### src/rtl/adder_arbiter_pkg.sv
// Shared definitions for the adder arbiter: requester IDs, adder pipeline
// depth, the {valid,id} tag record and the statistics counter helpers used
// when ARB_STATS_EN is defined.
package adder_arbiter_pkg;

  localparam logic ID_REQ0 = 1'b0;
  localparam logic ID_REQ1 = 1'b1;

  localparam int ADDER_LATENCY = 2;

  localparam int         STAT_W   = 8;
  localparam logic [7:0] STAT_MAX = 8'd255;

  typedef struct packed {
    logic valid;
    logic id;
  } tag_t;

  // Saturating increment for the statistics counters.
  function automatic logic [STAT_W-1:0] sat_inc(input logic [STAT_W-1:0] v);
    if (v == STAT_MAX) begin
      return v;
    end else begin
      return v + 8'd1;
    end
  endfunction

endpackage

### src/rtl/adder_arbiter_tag_pipe.sv
// LATENCY-deep shift register of {valid,id} tags that follows each operation
// through the shared adder, so the result can be steered back to its owner.
module adder_arbiter_tag_pipe
  import adder_arbiter_pkg::*;
#(
  parameter int LATENCY = ADDER_LATENCY
) (
  input  logic clk,
  input  logic clr,
  input  tag_t head,
  output tag_t tail
);

  tag_t pipe_r [LATENCY];

  // Shift tags one stage per clock; clear drops every in-flight tag.
  always_ff @(posedge clk) begin
    if (clr) begin
      for (int i = 0; i < LATENCY; i++) begin
        pipe_r[i] <= '{valid: 1'b0, id: 1'b0};
      end
    end else begin
      pipe_r[0] <= head;
      for (int i = 1; i < LATENCY; i++) begin
        pipe_r[i] <= pipe_r[i-1];
      end
    end
  end

  assign tail = pipe_r[LATENCY-1];

endmodule

### src/rtl/adder_arbiter.sv
// Round-robin arbiter sharing one pipelined adder between two requesters.
// Grants are combinational, the granted operands go straight to the adder,
// and a tag pipe matched to the adder latency routes each result back as a
// one-cycle Vld strobe. Define ARB_STATS_EN to add grant/conflict counters.
module adder_arbiter
  import adder_arbiter_pkg::*;
#(
  parameter int LATENCY = ADDER_LATENCY,
  parameter int W       = 2
) (
  input  logic         Clk,
  input  logic         Rst,
  input  logic         Req0,
  input  logic [W-1:0] A0,
  input  logic [W-1:0] B0,
  output logic         Gnt0,
  input  logic         Req1,
  input  logic [W-1:0] A1,
  input  logic [W-1:0] B1,
  output logic         Gnt1,
  output logic [W-1:0] Add_A,
  output logic [W-1:0] Add_B,
  input  logic [W-1:0] Add_Sum,
  input  logic         Add_Carry,
  output logic         Vld0,
  output logic         Vld1,
  output logic [W-1:0] Res_Sum,
  output logic         Res_Carry
`ifdef ARB_STATS_EN
  ,
  output logic [STAT_W-1:0] Cnt0,
  output logic [STAT_W-1:0] Cnt1,
  output logic [STAT_W-1:0] Conflicts
`endif
);

  logic gnt0_s;
  logic gnt1_s;
  logic grant_any_s;
  logic rr_last_r;
  tag_t head_s;
  tag_t tail_s;

  // Grant selection: lone requester wins, contention goes to the one that
  // was not granted last; nothing is granted while in reset.
  always_comb begin
    gnt0_s = 1'b0;
    gnt1_s = 1'b0;
    if (Rst) begin
      gnt0_s = 1'b0;
      gnt1_s = 1'b0;
    end else if (Req0 && Req1) begin
      if (rr_last_r == ID_REQ1) begin
        gnt0_s = 1'b1;
      end else begin
        gnt1_s = 1'b1;
      end
    end else if (Req0) begin
      gnt0_s = 1'b1;
    end else if (Req1) begin
      gnt1_s = 1'b1;
    end else begin
      gnt0_s = 1'b0;
      gnt1_s = 1'b0;
    end
  end

  assign grant_any_s = gnt0_s | gnt1_s;
  assign Gnt0        = gnt0_s;
  assign Gnt1        = gnt1_s;

  // Operand mux: the granted requester's operands, zero when idle.
  always_comb begin
    Add_A = '0;
    Add_B = '0;
    case ({gnt1_s, gnt0_s})
      2'b01: begin
        Add_A = A0;
        Add_B = B0;
      end
      2'b10: begin
        Add_A = A1;
        Add_B = B1;
      end
      default: begin
        Add_A = '0;
        Add_B = '0;
      end
    endcase
  end

  // Remember the last granted ID; idle cycles keep the previous winner.
  always_ff @(posedge Clk) begin
    if (Rst) begin
      rr_last_r <= ID_REQ1;
    end else if (grant_any_s) begin
      rr_last_r <= gnt1_s ? ID_REQ1 : ID_REQ0;
    end else begin
      rr_last_r <= rr_last_r;
    end
  end

  assign head_s = '{valid: grant_any_s, id: gnt1_s};

  adder_arbiter_tag_pipe #(
    .LATENCY (LATENCY)
  ) u_tag_pipe (
    .clk  (Clk),
    .clr  (Rst),
    .head (head_s),
    .tail (tail_s)
  );

  // Result demux: the retiring tag selects which requester sees the strobe.
  assign Vld0      = !Rst && tail_s.valid && (tail_s.id == ID_REQ0);
  assign Vld1      = !Rst && tail_s.valid && (tail_s.id == ID_REQ1);
  assign Res_Sum   = Add_Sum;
  assign Res_Carry = Add_Carry;

`ifdef ARB_STATS_EN
  logic [STAT_W-1:0] cnt0_r;
  logic [STAT_W-1:0] cnt1_r;
  logic [STAT_W-1:0] conflicts_r;

  // Saturating per-requester grant counts and contention count.
  always_ff @(posedge Clk) begin
    if (Rst) begin
      cnt0_r      <= 8'd0;
      cnt1_r      <= 8'd0;
      conflicts_r <= 8'd0;
    end else begin
      cnt0_r      <= gnt0_s ? sat_inc(cnt0_r) : cnt0_r;
      cnt1_r      <= gnt1_s ? sat_inc(cnt1_r) : cnt1_r;
      conflicts_r <= (Req0 && Req1) ? sat_inc(conflicts_r) : conflicts_r;
    end
  end

  assign Cnt0      = cnt0_r;
  assign Cnt1      = cnt1_r;
  assign Conflicts = conflicts_r;
`endif

endmodule

### config.mk
export PLATFORM = ihp-sg13g2
export DESIGN_NAME = adder_arbiter
export DESIGN_NICKNAME = d
export VERILOG_FILES = /design/src/rtl/adder_arbiter_pkg.sv /design/src/rtl/adder_arbiter_tag_pipe.sv /design/src/rtl/adder_arbiter.sv
export SDC_FILE = /design/constraint.sdc
export NUM_CORES = 1
export LEC_CHECK = 0
export BUFFER_PORTS_ARGS = -buffer_cell sg13g2_buf_2
export CORE_AREA = 25 25 88 91
export DETAILED_ROUTE_END_ITERATION = 16
export DIE_AREA = 0 0 113 116
export PLACE_DENSITY = 0.44
export SYNTH_ARGS = -nofsm -noshare
export SYNTH_HDL_FRONTEND = slang
export SYNTH_SLANG_ARGS = --single-unit
### constraint.sdc
create_clock -name Clk -period 1.1 [get_ports Clk]
set_clock_uncertainty 0.05 [all_clocks]
set_input_delay 0.165 -clock Clk [delete_from_list [all_inputs] [get_ports Clk]]
set_output_delay 0.165 -clock Clk [all_outputs]
set_load 0.05 [all_outputs]
Word-level counts from Yosys, hierarchy flattened
Memory sizes are Yosys's and may differ from the RTL's.
Index checks and enable logic that the tools add are counted.
{"block": "totals", "wordCells": 30, "out_inout_bits": 11, "ff_bits": 1, "memories": 1, "ram_bits": 4}
{"block": "classes", "reduce_logical": 5, "bitwise_logic": 4, "n_mux": 17, "n_eq_ne": 2}
{"name": "u_tag_pipe.pipe_r", "words": 2, "width": 2, "rd": 2, "rd_ports_with_merged_regs": 0, "write_ports": 2, "line": "adder_arbiter_tag_pipe.sv:14", "rtl": "tag_t pipe_r [LATENCY];"}
{"cell": "2-to-1 mux 1 bit", "count": 13}
{"cell": "one-hot mux 2 bit (2 select lines)", "count": 2}
{"cell": "logical AND 1 bit", "count": 4}
{"cell": "2-to-1 mux 2 bit", "count": 2}
{"cell": "OR 1 bit", "count": 3}
{"cell": "equality test 2 x 1 -> 1 bit (second input constant)", "count": 1}
{"cell": "equality test 2 bit (second input constant)", "count": 1}
{"cell": "zero test 1 bit", "count": 1}
{"cell": "inverter 1 bit", "count": 1}

Longest topological paths before layout
{"block": "logic_depth", "depth_word": 6, "mapped_depth": 3, "depth_no_buf": 3}

Modules after synthesis
From an unflattened synthesis, not the netlist that was laid out.
{"block": "hier_totals", "cells_unflattened": 43, "hier_area_um2": 566.1}
{"mod": "adder_arbiter", "seq_area_each_um2": 49.0, "area_each_um2": 312.1, "cells_each": 32, "instances": 1}
{"mod": "adder_arbiter_tag_pipe", "seq_area_each_um2": 196.0, "area_each_um2": 254.0, "cells_each": 11, "instances": 1}

Worst setup path before layout
No wires, ideal clock.
{"block": "synth_path", "kind": "register -> output", "startpoint": "reg rr_last_r", "endpoint": "out Add_A[0]", "path_slack_ns": 0.172, "stages_incl_launch_ff": 4, "t_arrival_ns": 0.713, "required_ns": 0.885, "path_cell_list": "dfrbpq_1 -> nand2b_2 -> nand3_1 -> a21oi_1"}
{"block": "synth_via", "elab_chain_len": 5}
{"item": "from (decl)", "line": "adder_arbiter.sv:40", "rtl": "logic rr_last_r;"}
{"item": "from (signal assigned)", "line": "adder_arbiter.sv:97", "rtl": "rr_last_r <= gnt1_s ? ID_REQ1 : ID_REQ0;"}
{"item": "from (signal assigned)", "line": "adder_arbiter.sv:99", "rtl": "rr_last_r <= rr_last_r;"}
{"item": "2-to-1 mux 1 bit", "line": "adder_arbiter.sv:53", "rtl": "if (rr_last_r == ID_REQ1) begin"}
{"item": "2-to-1 mux 1 bit", "line": "adder_arbiter.sv:52", "rtl": "end else if (Req0 && Req1) begin"}
{"item": "2-to-1 mux 1 bit", "line": "adder_arbiter.sv:49", "rtl": "if (Rst) begin"}
{"item": "equality test 2 bit / equality test 2 x 1 -> 1 bit (equally long branches)", "line": "adder_arbiter.sv:76", "rtl": "case ({gnt1_s, gnt0_s})"}
{"item": "one-hot mux 2 bit (2 select lines) *", "line": "adder_arbiter.sv:76"}
{"item": "to (decl)", "line": "adder_arbiter.sv:21", "rtl": "output logic [W-1:0] Add_A,"}
Every way passes the cells marked *; elsewhere a longest branch is shown, timed or not.

Final worst setup path
{"block": "layout_path", "startpoint": "reg rr_last_r", "endpoint": "out Add_B[0]"}
{"block": "layout_via", "elab_chain_len": 5}
{"item": "2-to-1 mux 1 bit", "line": "adder_arbiter.sv:53"}
{"item": "2-to-1 mux 1 bit", "line": "adder_arbiter.sv:52"}
{"item": "2-to-1 mux 1 bit", "line": "adder_arbiter.sv:49"}
{"item": "equality test 2 bit / equality test 2 x 1 -> 1 bit (equally long branches)", "line": "adder_arbiter.sv:76"}
{"item": "one-hot mux 2 bit (2 select lines) *", "line": "adder_arbiter.sv:76"}
{"item": "to (decl)", "line": "adder_arbiter.sv:22", "rtl": "output logic [W-1:0] Add_B,"}
Marks and branches as above.

==> metrics.md <==
| Metric | Value |
|---|---|
| # diodes | `0` |
| Pins Over Slew Limit | `0` |
| Max Freq | `0.9800 GHz` |
| Total Wirelength | `1405 um` |
| Power share of the combinational group | `19.5%` |
| Clk buf depth | `2` |
| Worst Tran Pin Value | `121.0 ps` |
| Number of global-route vias before repair | `348` |
| Hold Vio Cnt, Final | `0` |
| Worst-Skew Late Latency | `140 ps` |
| Setup TNS | `0 ps` |
| Most frequent cells in the layout | `buf_2, nand3_1, nor2_1, dfrbpq_1, tiehi` |
| GR Util All Layers | `1.620%` |
| H-tree levels | `1` |
| Worst setup path endpoint | `Add_B[0]` |
| Number of CTS-inserted buffers | `3` |
| Setup crit start kind | `flip-flop` |
| Max-fanout violation count | `0` |
| Fillers | `300` |
| CP arrival | `810 ps` |
| Total core area | `0.004010 mm^2` |
| Nets | `79` |
| Kind of end point of the critical path | `output pin` |
| Seq/Total Area, Yosys | `45.92%` |
| Power Density | `570.7 mW/mm^2` |
| R2r setup slk | `510 ps` |
| Rel. slew slack | `95.17%` |
| Die X | `113 um` |
| Synth Instances | `39` |
| Initial core utilization | `13.30%` |
| TritonCTS clock tree | `built` |
| I/O Buffers | `19` |
| # setup viols final | `0` |
| Library cells used by synthesis | `15` |
| Routability cong. | `0.5010` |
| RSZ-0062 raised after global routing | `no` |
| R2R Path End | `rr_last_r$_SDFFE_PP1P_` |
| CTS root buf | `buf_2` |
| Setup CP Type | `reg2out` |
| Clk slew on worst S/H paths | `40 ps` |
| Pleak | `0.2044 uW` |
| Worst min path class | `in2reg` |
| Finished Cell Area | `778.4 um^2` |
| Synthesized area | `533.4 um^2` |
| Clock power share | `23.0%` |
| Ratio of cells with drive above 1 in the final layout | `39.68%` |
| Avg Inst Size Synth | `13.68 um^2` |
| Placed inst area | `711.2 um^2` |
| Initial antenna violation count | `0` |
| Pint | `344.0 uW` |
| Sw Share | `22.52%` |
| # Taps | `0` |
| DR WL Metal4 | `0 um` |
| Detailed-route via count | `307` |
| DRT antenna net count | `0` |
| I/O pin count | `26` |
| WP data required | `880 ps` |
| Peak VDD IR | `1.164 mV` |
| Sw Pwr | `100.1 uW` |
| Vias per cell | `4.873` |
| Metal3 wire length | `724 um` |
| Crit path time final | `1020 ps` |
| Wire per inst | `22.30 um` |
| Total congestion overflow | `0` |
| DIE AREA | `0.01311 mm^2` |
| Most common cell after layout, fill and taps aside | `buf_2` |
| R2R depth | `3` |
| CTS Sinks | `5` |
| Hpwl dp | `1243 um` |
| Layout area overhead | `45.92%` |
| Status | `completed` |
| YS warnings | `1` |
| Metal2 WL | `681 um` |
| Flops & latches, synth | `5` |
| Reg power frac | `57.4%` |
| Largest net degree at the start of global routing | `9` |
| Max-cap viol count | `0` |
| Initial DRC count | `28` |
| Router iterations before antenna repair | `2` |
| Cts hold-fix bufs | `0` |
| Critical Path Start | `rr_last_r$_SDFFE_PP1P_` |
| Tcrit/Tclk final | `92.76%` |
| First-pass GRT wire length | `2196 um` |
| FP Rows | `17` |
| Drt drc | `0` |
| Die height | `116 um` |
| R2r startpoint | `rr_last_r$_SDFFE_PP1P_` |
| Worst-path fanout max | `5` |
## through the flow
step           std cells  utilization (%)  setup WS, ps  total power, uW  hold slack [ps]
5_1_grt               63            19.41        0.4116            462.2            164.3
3_5_place_dp          59            17.74         203.5            337.9            199.4
4_1_cts               63            18.55         56.08            439.5            150.8
6_report              63            19.41         79.60            444.2            149.5
2_1_floorplan         43                -         172.0            316.7            196.4
3_3_place_gp          59            17.74         201.8            337.9            197.6
## metal layers
metal / GRT usage [%] / part of all wire, % / vias to the layer above
Metal5: 0 / 0 / -
Metal4: 0 / 0 / 0
Metal3: 3.191 / 52 / 0
Metal2: 3.270 / 48 / 135
Metal1: - / - / 172
## worst min path at each step
stage          slack [ps]  depth (start not counted)                          startpoint                                 end
5_1_grt               160                          2                                 Rst  u_tag_pipe.pipe_r[0][3]$_SDFF_PP0_
3_5_place_dp          200                          1  u_tag_pipe.pipe_r[0][0]$_SDFF_PP0_  u_tag_pipe.pipe_r[0][2]$_SDFF_PP0_
3_3_place_gp          200                          1  u_tag_pipe.pipe_r[0][0]$_SDFF_PP0_  u_tag_pipe.pipe_r[0][2]$_SDFF_PP0_
4_1_cts               150                          2                                 Rst  u_tag_pipe.pipe_r[0][2]$_SDFF_PP0_
6_report              150                          2                                 Rst  u_tag_pipe.pipe_r[0][3]$_SDFF_PP0_
2_1_floorplan         200                          1  u_tag_pipe.pipe_r[0][0]$_SDFF_PP0_  u_tag_pipe.pipe_r[0][2]$_SDFF_PP0_
## area by class of cell
type | instances | area, um^2 | area share [%]
Inverter | 2 | 10.89 | 1.399
Clock buffer | 3 | 27.22 | 3.497
Sequential cell | 5 | 244.9 | 31.47
Timing Repair Buffer | 20 | 208.7 | 26.81
Multi-Input combinational cell | 27 | 244.9 | 31.47
Tie cell | 5 | 36.29 | 4.662
Clock inverter | 1 | 5.443 | 0.6993
## Yosys cell counts
cell	number	area [um^2]
nand3_1	8	72.58
dfrbpq_1	5	244.9
nor2_1	5	36.29
a21oi_1	4	36.29
buf_1	3	21.77
inv_1	2	10.89
nand2_1	2	14.52
nor2b_1	2	18.14
nor3_1	2	18.14
buf_2	1	9.072
nand2_2	1	10.89
nand2b_1	1	9.072
nand2b_2	1	14.52
o21ai_1	1	9.072
tiehi	1	7.258
## registers in the layout, summed over array words and instances, names as in the netlist
signal             count
u_tag_pipe.pipe_r      4
rr_last_r              1
## kinds of logic after synthesis
| logic type | count (synthesis) | synth area share, % |
|---|---|---|
| and+or+nand+nor | 22 | 36.39 |
| buffers and inverters | 6 | 7.823 |
| DFF | 5 | 45.92 |
| other | 1 | 1.361 |
| AOI/OAI and AO/OA | 5 | 8.503 |
## power groups by stage
stage	sequential, uW	clock (uW)	combinational (uW)
CTS	255	104	80.2
finish	255	102	86.8
floorplan	257	0	59.6
detailed placement	258	0	80.1
global route	256	111	94.8
global placement	258	0	80.0
## timing repair
item,4_1_cts,5_1_grt
gates resized for setup,0,5
setup endpoints to repair,0,2
setup buffers,0,0
## critical path, cell delays in order (launching register included)
cell and delay, ps:
dfrbpq_1 210, nand2b_2 120, nand3_1 90, a21oi_1 80, buf_2 160
Power figures use the tool's default switching activity.
